<file path="src/rtl/alu_scheduler.sv">
// alu_scheduler: round-robin front end that lets two requesters share one
// combinational ALU. An operation takes one grant cycle (IDLE), one execute
// cycle (EXEC) and then waits in DONE until the consumer accepts the result.
module alu_scheduler #(
    parameter int unsigned WIDTH = 16
) (
    input  logic             clk,
    input  logic             rst_n,
    // requester 0
    input  logic             req0,
    input  logic [WIDTH-1:0] a0,
    input  logic [WIDTH-1:0] b0,
    input  logic             c0,
    input  logic [2:0]       func0,
    output logic             ack0,
    // requester 1
    input  logic             req1,
    input  logic [WIDTH-1:0] a1,
    input  logic [WIDTH-1:0] b1,
    input  logic             c1,
    input  logic [2:0]       func1,
    output logic             ack1,
    // shared ALU
    output logic [WIDTH-1:0] alu_a,
    output logic [WIDTH-1:0] alu_b,
    output logic             alu_c,
    output logic [2:0]       alu_func,
    input  logic [WIDTH-1:0] alu_w,
    input  logic             alu_zer,
    input  logic             alu_neg,
    // result
    output logic [WIDTH-1:0] res_w,
    output logic             res_zer,
    output logic             res_neg,
    output logic             res_valid,
    output logic             res_id,
    input  logic             res_ready,
    output logic             busy
);

    typedef enum logic [1:0] {
        StIdle,
        StExec,
        StDone
    } state_e;

    state_e           state_q;
    logic             last_q;       // requester granted most recently
    logic             ack0_q;
    logic             ack1_q;
    logic [WIDTH-1:0] alu_a_q;
    logic [WIDTH-1:0] alu_b_q;
    logic             alu_c_q;
    logic [2:0]       alu_func_q;
    logic [WIDTH-1:0] res_w_q;
    logic             res_zer_q;
    logic             res_neg_q;
    logic             res_valid_q;
    logic             res_id_q;

    // Winner: requester 1 when it asks alone, or when both ask and 0 went last.
    logic winner;
    assign winner = req1 & (~req0 | ~last_q);

    // Scheduler FSM with all outputs registered.
    always_ff @(posedge clk or negedge rst_n) begin
        if (!rst_n) begin
            state_q     <= StIdle;
            last_q      <= 1'b1;  // requester 0 wins the first contention
            ack0_q      <= 1'b0;
            ack1_q      <= 1'b0;
            alu_a_q     <= '0;
            alu_b_q     <= '0;
            alu_c_q     <= 1'b0;
            alu_func_q  <= 3'd0;
            res_w_q     <= '0;
            res_zer_q   <= 1'b0;
            res_neg_q   <= 1'b0;
            res_valid_q <= 1'b0;
            res_id_q    <= 1'b0;
        end else begin
            unique case (state_q)
                StIdle: begin
                    if (req0 || req1) begin
                        alu_a_q    <= winner ? a1 : a0;
                        alu_b_q    <= winner ? b1 : b0;
                        alu_c_q    <= winner ? c1 : c0;
                        alu_func_q <= winner ? func1 : func0;
                        res_id_q   <= winner;
                        last_q     <= winner;
                        ack0_q     <= ~winner;
                        ack1_q     <= winner;
                        state_q    <= StExec;
                    end
                end
                StExec: begin
                    ack0_q      <= 1'b0;
                    ack1_q      <= 1'b0;
                    res_w_q     <= alu_w;
                    res_zer_q   <= alu_zer;
                    res_neg_q   <= alu_neg;
                    res_valid_q <= 1'b1;
                    state_q     <= StDone;
                end
                StDone: begin
                    if (res_ready) begin
                        res_valid_q <= 1'b0;
                        state_q     <= StIdle;
                    end
                end
                default: begin
                    state_q <= StIdle;
                end
            endcase
        end
    end

    // busy is a pure decode of the state register.
    always_comb begin
        busy = (state_q != StIdle);
    end

    assign ack0      = ack0_q;
    assign ack1      = ack1_q;
    assign alu_a     = alu_a_q;
    assign alu_b     = alu_b_q;
    assign alu_c     = alu_c_q;
    assign alu_func  = alu_func_q;
    assign res_w     = res_w_q;
    assign res_zer   = res_zer_q;
    assign res_neg   = res_neg_q;
    assign res_valid = res_valid_q;
    assign res_id    = res_id_q;

endmodule

</file>
<file path="config.mk">
export PLATFORM = ihp-sg13g2
export DESIGN_NAME = alu_scheduler
export DESIGN_NICKNAME = d
export VERILOG_FILES = /design/src/rtl/alu_scheduler.sv
export SDC_FILE = /design/constraint.sdc
export NUM_CORES = 1
export LEC_CHECK = 0
export CORE_ASPECT_RATIO = 1.1
export CORE_UTILIZATION = 65
export CTS_BUF_LIST = sg13g2_buf_8 sg13g2_buf_16
export DETAILED_ROUTE_END_ITERATION = 8
export DONT_BUFFER_PORTS = 1
export GPL_TIMING_DRIVEN = 0
export PLACE_DENSITY_LB_ADDON = 0.15
export SYNTH_ARGS = -nofsm -noshare
export SYNTH_HDL_FRONTEND = slang
export SYNTH_SLANG_ARGS = --single-unit
export TNS_END_PERCENT = 5
</file>
<file path="constraint.sdc">
create_clock -name clk -period 2.4 [get_ports clk]
set_input_delay 0.12 -clock clk [delete_from_list [all_inputs] [get_ports clk]]
set_output_delay 0.12 -clock clk [all_outputs]
set_load 0.01 [all_outputs]
</file>
==> results of run 1 <==
## synthesized netlist by cell type
library cell	instances	area [sq um]
nand4_1	72	783.8
dfrbpq_1	61	2988
o21ai_1	41	372.0
nand3_1	38	344.7
mux2_1	18	326.6
buf_2	13	117.9
buf_1	12	87.09
buf_8	7	165.1
inv_1	6	32.66
buf_4	4	58.06
a22oi_1	3	32.55
nor2_1	3	21.77
nor2b_1	3	27.22
a21o_1	2	25.40
nand2_1	2	14.52
and2_1	1	9.072
inv_2	1	7.258
nand2b_1	1	9.072
nor2_2	1	10.89
## cell families after synthesis
logic type | count (synthesis) | synth area share
simple gates | 121 | 0.2247
flops | 61 | 0.5499
compound gates | 46 | 0.07911
mux | 18 | 0.06010
buf+inv | 43 | 0.08615
## stage by stage
step                      hold slack, ns  std cells  setup WS, ns
after floorplan                   0.2170        289         1.546
after detailed placement          0.2427        324        0.9455
after global placement            0.2396        289         1.393
==> metrics, run 1 <==
Port Buffers=0; stage reached=4_1_cts; Run Error=[ERROR DPL-0038] Utilization greater than 100%, impossible to legalize; DP Wirelength=between 10000 and 15000 microns; Post-CTS Setup Inserts=0; clk sink count=~60; CTS max path bufs=2; die width=around 120 microns; Post-Syn Instances=289; Unique masters post-synth=19; outcome=aborted with a tool error; Avg Cell Area, Syn=18.80 sq um; yosys warns=1; Root Driver=buf_8; CTS Hold Buffers Added=92; sequential-to-total area share from yosys stat=0.5499; syn nets=384; synthesized cell area=around 5400 sq um; Final Wtd Congestion=roughly 0.53; CTS Buf Count=17; H-tree Lvls=4; Synth Register Bits=between 60 and 70; IO Pins=154; DP Area=~5700 sq um; CTS resizes=0; Die H=around 130 microns; starting density of the core=0.6895; Site Rows=24
==> inputs of run 2 (changes only) <==
--- a/config.mk
+++ b/config.mk
@@ -5,9 +5,7 @@
 export SDC_FILE = /design/constraint.sdc
 export NUM_CORES = 1
 export LEC_CHECK = 0
-export CORE_ASPECT_RATIO = 1.1
-export CORE_UTILIZATION = 65
-export CTS_BUF_LIST = sg13g2_buf_8 sg13g2_buf_16
+export CORE_UTILIZATION = 40
 export DETAILED_ROUTE_END_ITERATION = 8
 export DONT_BUFFER_PORTS = 1
 export GPL_TIMING_DRIVEN = 0
==> run 2 against run 1 <==
  * The flow now finishes, with violations (max-fanout violations)
  * Synthesized area unchanged
  * Synthesized cell count unchanged
==> metrics, run 2 <==
startpoint class of the critical path=flop; pins over their fanout limit=1; most common cell after layout, fill and taps aside=dlygate4sd3_1; total power=4.889 mW; routed length per instance=about 37 microns; Core ar.=about 13000 sq um; Final nets=541; Max stage delay on crit path=about 0.4 ns; worst-path maximum fanout=8; worst skew pair latency=0.33 ns; worst-path cell chain=buf_4, buf_1, nor2_2, inv_2, buf_8, buf_1, buf_8, buf_1, o21ai_1, nand3_1, dlygate4sd3_1; share of cells above drive strength 1=0.09620; die area=22970 sq um; Post-Syn Instances=289 (unchanged); CTS Hold Buffers Added=93 (was 92); Area Overhead vs Synth=41.47%; Total GRT Usage=0.09749; Synth top area share=0.5499 (unchanged); Avg Cell Area, Syn=18.80 sq um (unchanged); final core utilization=0.5836; DRT Pass-1 Iters=4; starting density of the core=0.4125 (was 0.6895); Unique masters post-synth=19 (unchanged); switch share=0.2729; Site Rows=30 (was 24); first-pass GRT wire length=between 20000 and 25000 microns; Slowest-stage cell, CP=dlygate4sd3_1; Hold WC Path Type=primary input to flop; yosys warns=1 (unchanged); Area contributors post-synth=dfrbpq_1, nand4_1, o21ai_1, nand3_1, mux2_1 (unchanged); CTS tree=built; Crit path top cell by count=buf_1; Max Fclk=just over 500 MHz; most frequent cells in the layout=dlygate4sd3_1, nand4_1, dfrbpq_1; syn nets=384 (unchanged); Port Buffers=0 (unchanged); clk sink count=61 (unchanged); Die H=151.6 microns (was 130.9 microns); initial antenna violation count=0; worst setup margin=between 0.4 and 0.5 ns; signal arrival time at the worst endpoint=approximately 2.2 ns; Pint=between 3 and 4 mW; dpl cells=324 (unchanged); kind of cell adding the most delay to the critical path=buffers and inverters; critical path launch point=state_q[1]; # fillers=between 700 and 800; CTS Buf Count=17 (unchanged); vias in the first global route=about 3200; Slew HR=0.8866; die width=151.6 microns (was 122.2 microns); CTS max path bufs=2 (unchanged); Synth Flop Type=dfrbpq_1 (unchanged); clock skew=0.008974 ns; Setup TNS=0 ns; Yosys top cell by area=dfrbpq_1 (unchanged); Setup Slack @ Placement=0.8773 ns (was 0.9455 ns); Synth Register Bits=61 (unchanged); Routed Antenna Nets=0; drt initial violations=slightly below 200; number of vias per cell=~7; Final min period=slightly below 2 ns; fin. max-slew vios=0; Clk pwr share=0.163; Worst R2R Start=state_q[1]; pwr dens=roughly 640 nW/um^2; Worst-Margin Slew=around 0.28 ns; CP Capture Type=flop; min-delay src=req0; count leader, synth=nand4_1 (unchanged); fin cells=447; Final Wtd Congestion=0.5517 (was 0.5323); sequential-to-total area share from yosys stat=0.5499 (unchanged); DP Wirelength=11870 microns (was 10810 microns); total grt overflow=0; final worst-path cycle share=0.8084; sw power=about 1.3 mW; Root Driver=buf_4 (was buf_8); CTS resizes=0 (unchanged); IO Pins=154 (unchanged); Logic pwr share=0.345; failing checks=max-fanout violations; Post-CTS Setup Inserts=0 (unchanged); Max VDD drop=roughly 8.4 mV; synthesized cell area=5434 sq um (unchanged); Worst-path clk slew=0.03 ns; RSZ-0062 raised after global routing=false; largest net degree at the start of global routing=62; Post-synth top cells=nand4_1, dfrbpq_1, o21ai_1, nand3_1, mux2_1 (unchanged); H-tree Lvls=4 (unchanged); DR vias=3058; worst path required time=about 2.6 ns; DRC viols=0; final WL=16730 microns; Sequential Power Share=0.492; critical path class=flop to flop; Final Hold Fails=0; Max Cap Viol=0; ANT cells=0; leak pwr=slightly above 400 nW; outcome=finished with violations (was aborted with a tool error); tap cells=0; # setup viols final=0; Buf+Inv Stages, Crit Path=8
## run 2: cell counts after synthesis
Identical to the previous run, type by type.
## run 2: worst paths after layout
kind / slack (ns) / depth (start not counted) / endpoint
worst max-delay path: 0.46 / 11 / alu_a[2]
worst min-delay path: 0.10 / 4 / ack0
worst max register to register: 0.46 / 11 / alu_a[2]
worst min register to register: 0.33 / 2 / last_q
max in group asynchronous: 1.34 / 4 / res_w[0]
min in group asynchronous: 0.68 / 3 / res_id
## run 2: per-layer routing
| metal | share of wire | routed length (microns) | global-route usage | vias to the layer above |
|---|---|---|---|---|
| Metal1 | - | - | - | 1465 |
| Metal2 | 0.51 | 8552 | 0.2470 | 1466 |
| Metal3 | 0.45 | 7490 | 0.1533 | 125 |
| Metal4 | 0.041 | 681 | 0.0009858 | 2 |
| Metal5 | 0.00018 | 3 | 0 | - |
## run 2: cell type report
type	instances	area (sq um)	share of cell area
Sequential cell	61	2988	0.3887
Multi-Input combinational cell	185	1978	0.2573
Timing Repair Buffer	138	1845	0.2400
Buffer	36	428.2	0.05570
Clock buffer	17	391.9	0.05098
Inverter	7	39.92	0.005192
Clock inverter	3	16.33	0.002124
## run 2: logic make-up after synthesis
family	Yosys count	synth area share
AND/OR/NAND/NOR	121	0.2247
flip-flops	61	0.5499
AO/OA/AOI/OAI	46	0.07911
buffers and inverters	43	0.08615
multiplexers	18	0.06010
## run 2: power by group through the flow
stage / registers, mW / clock network [mW] / logic, mW
after floorplan: 2.31 / 0 / 0.843
after global placement: 2.43 / 0 / 1.04
after detailed placement: 2.43 / 0 / 1.17
after CTS: 2.43 / 0.814 / 1.66
after global routing: 2.46 / 0.853 / 1.84
final: 2.40 / 0.795 / 1.69
## run 2: metrics by stage
| stage | instance area (sq um) | hold WS (ns) |
|---|---|---|
| floorplan | 5434 | 0.2170 |
| global placement | 5434 | 0.2401 |
| detailed placement | 5688 | 0.2459 |
| CTS | 7615 | 0.09465 |
| global route | 7688 | 0.07600 |
| finish | 7688 | 0.1036 |
## run 2: tightest hold or removal path, delay by kind of cell
kind                   cells  cell delay (ns)
AOI/OAI and AO/OA          2             0.13
buffers and inverters      1             0.08
and+or+nand+nor            1             0.07
(Power assumes the default switching activity.)
==> inputs of run 3 (changes only) <==
--- a/config.mk
+++ b/config.mk
@@ -5,6 +5,7 @@
 export SDC_FILE = /design/constraint.sdc
 export NUM_CORES = 1
 export LEC_CHECK = 0
+export ABC_AREA = 1
 export CORE_UTILIZATION = 40
 export DETAILED_ROUTE_END_ITERATION = 8
 export DONT_BUFFER_PORTS = 1
==> constraint.sdc (replaced) <==
create_clock -name clk -period 1.7 [get_ports clk]
set_input_delay 0.085 -clock clk [delete_from_list [all_inputs] [get_ports clk]]
set_output_delay 0.085 -clock clk [all_outputs]
set_load 0.01 [all_outputs]
==> run 3 against run 2 <==
  * Critical endpoint is now alu_func[1]
  * Total power grew 32%
  * Clock power grew 41%
  * Maximum frequency grew 24%
  * Synthesized cell count shrank 4.8%
  * First-iteration DRC count shrank 24%
  * Highest routed layer is now Metal4
  * Global-route usage shrank 0.59 points
  * The run still ends with max-fanout violations unresolved
  * Sequential share of layout area grew 1.3 points
==> metrics, run 3 <==
Worst-Margin Slew=0.2908 ns (was 0.2844 ns); Metal3 WL post-DR=6487 microns (was 7490 microns); synthesized cell area=5211 sq um (was 5434 sq um); routed length per instance=35.50 microns (was 37.42 microns); syn nets=370 (was 384); total grt overflow=0 (unchanged); Unique masters post-synth=18 (was 19); failing checks=max-fanout violations (unchanged); Final min period=1.569 ns (was 1.940 ns); Root Driver=buf_4 (unchanged); most common cell after layout, fill and taps aside=dlygate4sd3_1 (unchanged); clk sink count=61 (unchanged); DRC viols=0 (unchanged); worst hold margin=0.09426 ns (was 0.1036 ns); H-tree Lvls=4 (unchanged); pwr dens=868.0 nW/um^2 (was 635.9 nW/um^2); sequential-to-total area share from yosys stat=0.5735 (was 0.5499); Post-Syn Instances=275 (was 289); ANT cells=0 (unchanged); Die H=149.1 microns (was 151.6 microns); CTS Buf Count=17 (unchanged); Setup TNS=0 ns (unchanged); Final Wtd Congestion=0.5541 (was 0.5517); # fillers=603 (was 709); DRT Pass-1 Iters=4 (unchanged); footprint of the multi-input gates=1816 sq um (was 1978 sq um); signal arrival time at the worst endpoint=1.77 ns (was 2.15 ns); die width=149.1 microns (was 151.6 microns); share of cells above drive strength 1=0.1268 (was 0.09620); Max Cap Viol=0 (unchanged); Hold WC Path Type=primary input to flop (unchanged); Max Fclk=637.2 MHz (was 515.4 MHz); Slew HR=0.8840 (was 0.8866); Area Overhead vs Synth=42.83% (was 41.47%); Synth top area share=0.5735 (was 0.5499); Site Rows=29 (was 30); leak pwr=389.7 nW (was 406.7 nW); starting density of the core=0.4179 (was 0.4125); Avg Cell Area, Syn=18.95 sq um (was 18.80 sq um); IO Pins=154 (unchanged); drt initial violations=148 (was 196); Worst-path clk slew=0.03 ns (about the same); Max VDD drop=14.30 mV (was 8.376 mV); worst-path maximum fanout=8 (unchanged); # setup viols final=0 (unchanged); Core ar.=12470 sq um (was 13170 sq um); critical path class=flop to flop (unchanged); CTS max path bufs=2 (unchanged); initial antenna violation count=0 (unchanged); yosys warns=1 (unchanged); Synth Flop Type=dfrbpq_1 (unchanged); DR vias=2693 (was 3058); vias in the first global route=2803 (was 3183); first-pass GRT wire length=21970 microns (was 24790 microns); worst path required time=1.90 ns (was 2.61 ns); worst skew pair latency=0.32 ns (was 0.33 ns); Reg area=2988 sq um (unchanged); RSZ-0062 raised after global routing=false (unchanged); Post-synth top cells=nand3_1, dfrbpq_1, nand4_1, nand2_1, mux2_1 (was nand4_1, dfrbpq_1, o21ai_1, nand3_1, mux2_1); clock skew=0.002152 ns (was 0.008974 ns); most frequent cells in the layout=dlygate4sd3_1, nand3_1, dfrbpq_1 (was dlygate4sd3_1, nand4_1, dfrbpq_1); count leader, synth=nand3_1 (was nand4_1); pins over their fanout limit=2 (was 1); Final nets=512 (was 541); number of vias per cell=6.443 (was 6.841); DP Wirelength=10100 microns (was 11870 microns); Port Buffers=0 (unchanged); Final Hold Fails=0 (unchanged); CP Capture Type=flop (unchanged); DR WL Metal4=693 microns (was 681 microns); CTS tree=built (unchanged); outcome=finished with violations (unchanged); tap cells=0 (unchanged); final worst-path cycle share=0.9231 (was 0.8084); DRT Metal2 WL=7659 microns (was 8552 microns); Yosys top cell by area=dfrbpq_1 (unchanged); largest net degree at the start of global routing=62 (unchanged); final WL=14840 microns (was 16730 microns); Synth Register Bits=61 (unchanged); Area contributors post-synth=dfrbpq_1, nand3_1, nand4_1, mux2_1, nand2_1 (was dfrbpq_1, nand4_1, o21ai_1, nand3_1, mux2_1); Total GRT Usage=0.09155 (was 0.09749); fin. max-slew vios=0 (unchanged); startpoint class of the critical path=flop (unchanged); die area=22240 sq um (was 22970 sq um); Routed Antenna Nets=0 (unchanged); top routing layer in use=Metal4 (was Metal5)
run 3: cell count changes in the layout (fill, tap and decap cells not counted), moves of 9 or more:
| cell | change |
|---|---|
| nand4_1 | -36 |
| buf_1 | -26 |
| nand3_1 | +36 |
| nand2_1 | +31 |
| o21ai_1 | -37 |
| nand2_2 | +9 |
run 3: final timing paths:
kind                            startpoint           to  slack [ns]  cells after the start
worst max-delay path            state_q[1]  alu_func[1]        0.13                     10
worst min-delay path                  req0   state_q[0]        0.09                      4
worst max register to register  state_q[1]  alu_func[1]        0.13                     10
worst min register to register      last_q       last_q        0.31                      2
max in group asynchronous            rst_n     res_w[0]        1.19                      2
min in group asynchronous            rst_n     alu_a[0]        0.44                      2
run 3: power breakdown:
| group | switching (mW) | internal (mW) |
|---|---|---|
| combinational | 0.844 | 1.07 |
| sequential | 0.486 | 2.94 |
| clock | 0.410 | 0.712 |
run 3: layout make-up:
| type | instances | share of cell area |
|---|---|---|
| Sequential cell | 61 | 0.4015 |
| Inverter | 9 | 0.009751 |
| Timing Repair Buffer | 123 | 0.2450 |
| Buffer | 25 | 0.04486 |
| Clock buffer | 17 | 0.05266 |
| Multi-Input combinational cell | 180 | 0.2440 |
| Clock inverter | 3 | 0.002194 |
run 3: through the flow:
step	instance area [sq um]	power, mW	utilization	worst slack (ns)	std cells
final	7443	6.460	0.5968	0.1307	418
after global routing	7443	6.801	0.5968	0.03338	418
after CTS	7327	6.411	0.5875	0.02281	414
after detailed placement	5400	4.947	0.4330	0.1650	301
after global placement	5211	4.796	0.4179	0.6390	275
after floorplan	5211	4.406	-	0.7894	275
run 3: per-layer routing:
layer,track usage,up-vias
Metal1,-,1315
Metal4,0.002484,0
Metal5,0,-
Metal2,0.2341,1287
Metal3,0.1403,91
run 3: timing repair:
item	CTS	global route
endpoints found under the setup margin	0	8
hold endpoints to repair	119	61
gates resized for setup	0	4
setup buffers	0	2
hold buffers	93	2
run 3: worst max-delay path, cell delays in order (launching register included):
cell and delay, ns:
dfrbpq_1 0.22, inv_4 0.04, nand2_2 0.08, nor2_2 0.08, buf_8 0.10, inv_8 0.02
buf_1 0.21, buf_8 0.14, nand2_1 0.04, nand3_1 0.10, dlygate4sd3_1 0.41
run 3: logic make-up (layout without fill, tap and decap cells):
family | count (synthesis) | after routing | share of synthesized area
AND/OR/NAND/NOR | 156 | 156 | 0.2751
flip-flops | 61 | 61 | 0.5735
AO/OA/AOI/OAI | 6 | 6 | 0.01079
buffers and inverters | 34 | 177 | 0.07799
multiplexers | 18 | 18 | 0.06267
==> inputs of run 4 (changes only) <==
--- a/config.mk
+++ b/config.mk
@@ -10,7 +10,7 @@
 export DETAILED_ROUTE_END_ITERATION = 8
 export DONT_BUFFER_PORTS = 1
 export GPL_TIMING_DRIVEN = 0
-export PLACE_DENSITY_LB_ADDON = 0.15
+export RECOVER_POWER = 100
 export SYNTH_ARGS = -nofsm -noshare
 export SYNTH_HDL_FRONTEND = slang
 export SYNTH_SLANG_ARGS = --single-unit
==> run 4 against run 3 <==
  * The run still ends with max-fanout violations unresolved
  * Cell count rose by 0.24%
  * Global-route usage rose by 0.49 points
  * First-iteration DRC count rose by 45%
  * Die area did not move
  * Setup slack improved by 0.012 ns
  * Total power fell by 0.91%
  * Maximum frequency rose by 0.75%
  * Critical path depth fell by 1
  * Clock skew rose by 0.00084 ns
  * Worst hold slack improved by 0.081 ns
  * Critical endpoint is now alu_b[11]
  * Count of clock-buffer cells in the layout did not move
  * Largest cell class unchanged
==> metrics, run 4 (synthesis gave the netlist of run 3 again) <==
Site Rows=29 (unchanged); final worst-path cycle share=0.9163 (was 0.9231); Core ar.=12470 sq um (unchanged); tap cells=0 (unchanged); H-tree Lvls=4 (unchanged); pins over their fanout limit=2 (unchanged); IO Pins=154 (unchanged); Sequential Power Share=0.538 (was 0.530); Slew HR=0.6584 (was 0.8840); worst-path cell chain=inv_4, nand2_2, nor2_2, buf_8, buf_1, buf_1, nand3_1, nand3_1, dlygate4sd3_1 (was inv_4, nand2_2, nor2_2, buf_8, inv_8, buf_1, buf_8, nand2_1, nand3_1, dlygate4sd3_1); Final min period=1.558 ns (was 1.569 ns); clk sink count=61 (unchanged); Pint=4.639 mW (was 4.720 mW); # fillers=621 (was 603); vias in the first global route=2831 (was 2803); CTS max path bufs=2 (unchanged); R2R cell count=9 (was 10); Root Driver=buf_4 (unchanged); DRC viols=0 (unchanged); worst-path maximum fanout=8 (unchanged); most common cell after layout, fill and taps aside=dlygate4sd3_1 (unchanged); failing checks=max-fanout violations (unchanged); sw power=1.762 mW (was 1.740 mW); critical path class=flop to flop (unchanged); Final Hold Fails=0 (unchanged); ANT cells=0 (unchanged); Die H=149.1 microns (unchanged); number of vias per cell=6.468 (was 6.443); CP Capture Type=flop (unchanged); leak pwr=392.1 nW (was 389.7 nW); Metal3 WL post-DR=6926 microns (was 6487 microns); Slowest-stage cell, CP=dlygate4sd3_1 (unchanged); Worst-Margin Slew=0.8565 ns (was 0.2908 ns); footprint of the multi-input gates=1802 sq um (was 1816 sq um); RSZ-0062 raised after global routing=false (unchanged); starting density of the core=0.4179 (unchanged); startpoint class of the critical path=flop (unchanged); Clk pwr share=0.176 (was 0.174); Worst-path clk slew=0.03 ns (about the same); Port Buffers=0 (unchanged); DP Wirelength=10200 microns (was 10100 microns); clock skew=0.002990 ns (was 0.002152 ns); total grt overflow=0 (unchanged); share of cells above drive strength 1=0.1002 (was 0.1268); switch share=0.2752 (was 0.2693); Reg area=2988 sq um (unchanged); Max Fclk=642.0 MHz (was 637.2 MHz); hold path depth=5 (was 4); Max Cap Viol=0 (unchanged); CTS tree=built (unchanged); signal arrival time at the worst endpoint=1.77 ns (about the same); Routed Antenna Nets=0 (unchanged); fin. max-slew vios=0 (unchanged); routed length per instance=36.95 microns (was 35.50 microns); Area Overhead vs Synth=40.63% (was 42.83%); Final Wtd Congestion=0.5892 (was 0.5541); DRT Metal2 WL=8088 microns (was 7659 microns); initial antenna violation count=0 (unchanged); most frequent cells in the layout=dlygate4sd3_1, nand3_1, dfrbpq_1 (unchanged); Logic pwr share=0.287 (was 0.296); Hold WC Path Type=primary input to flop (unchanged); drt initial violations=214 (was 148); DR vias=2710 (was 2693); worst skew pair latency=0.33 ns (was 0.32 ns); Max VDD drop=12.20 mV (was 14.30 mV); die width=149.1 microns (unchanged); final WL=15480 microns (was 14840 microns); Setup Slack @ Placement=0.1786 ns (was 0.1650 ns); outcome=finished with violations (unchanged); DRT Pass-1 Iters=4 (unchanged); Max stage delay on crit path=0.38 ns (was 0.41 ns); Total GRT Usage=0.09650 (was 0.09155); first-pass GRT wire length=22870 microns (was 21970 microns); largest net degree at the start of global routing=62 (unchanged); die area=22240 sq um (unchanged); Final nets=513 (was 512); CTS Buf Count=17 (unchanged); DR WL Metal4=467 microns (was 693 microns); worst setup margin=0.1423 ns (was 0.1307 ns); Setup TNS=0 ns (unchanged); # setup viols final=0 (unchanged); worst path required time=1.91 ns (was 1.90 ns); pwr dens=873.5 nW/um^2 (was 868.0 nW/um^2)
-- run 4: path summary, 6_finish.rpt --
path,startpoint,end,slack (ns)
worst max-delay path,state_q[1],alu_b[11],0.14
worst min-delay path,req0,state_q[0],0.18
worst max register to register,state_q[1],alu_b[11],0.14
worst min register to register,last_q,last_q,0.31
max in group asynchronous,rst_n,alu_b[9],0.58
min in group asynchronous,rst_n,alu_a[5],1.06
-- run 4: layer usage --
metal   global-route usage  part of all wire  up-vias
Metal1                   -                 -     1327
Metal2              0.2474              0.52     1293
Metal3              0.1477              0.45       90
Metal4            0.002277             0.030        0
Metal5                   0                 0        -
-- run 4: area by class of cell --
class,instances,share of cell area
timing repair buffer,124,0.2421
buffer,25,0.03862
inverter,9,0.009903
multi-input combinational,180,0.2459
sequential,61,0.4078
clock inverter,3,0.002228
clock buffer,17,0.05348
-- run 4: critical path: cells and delay by family (launching register included) --
kind / cells / cell delay, ns
buffers and inverters: 5 / 0.84
DFF: 1 / 0.23
and+or+nand+nor: 4 / 0.35
-- run 4: what timing repair did --
item,CTS,global route
setup buffers,0,3
resized for setup,0,2
endpoints found under the hold margin,119,61
setup endpoints to repair,0,10
hold buffers,93,2
-- run 4: power groups by stage --
stage          Sequential [mW]  Clock (mW)  Combinational [mW]
2_1_floorplan             3.29           0                1.11
3_3_place_gp              3.46           0                1.33
3_5_place_dp              3.46           0                1.48
4_1_cts                   3.45        1.14                1.80
5_1_grt                   3.51        1.21                2.01
6_report                  3.44        1.12                1.84
-- run 4: metrics by stage --
stage | cells | power, mW | hold slack, ns | area (sq um) | util
CTS | 414 | 6.391 | -0.1359 | 7327 | 0.5875
global route | 419 | 6.732 | 0.1605 | 7328 | 0.5877
detailed placement | 301 | 4.938 | 0.2087 | 5400 | 0.4330
finish | 419 | 6.401 | 0.1750 | 7328 | 0.5877
global placement | 275 | 4.791 | 0.2093 | 5211 | 0.4179
floorplan | 275 | 4.406 | 0.1820 | 5211 | -
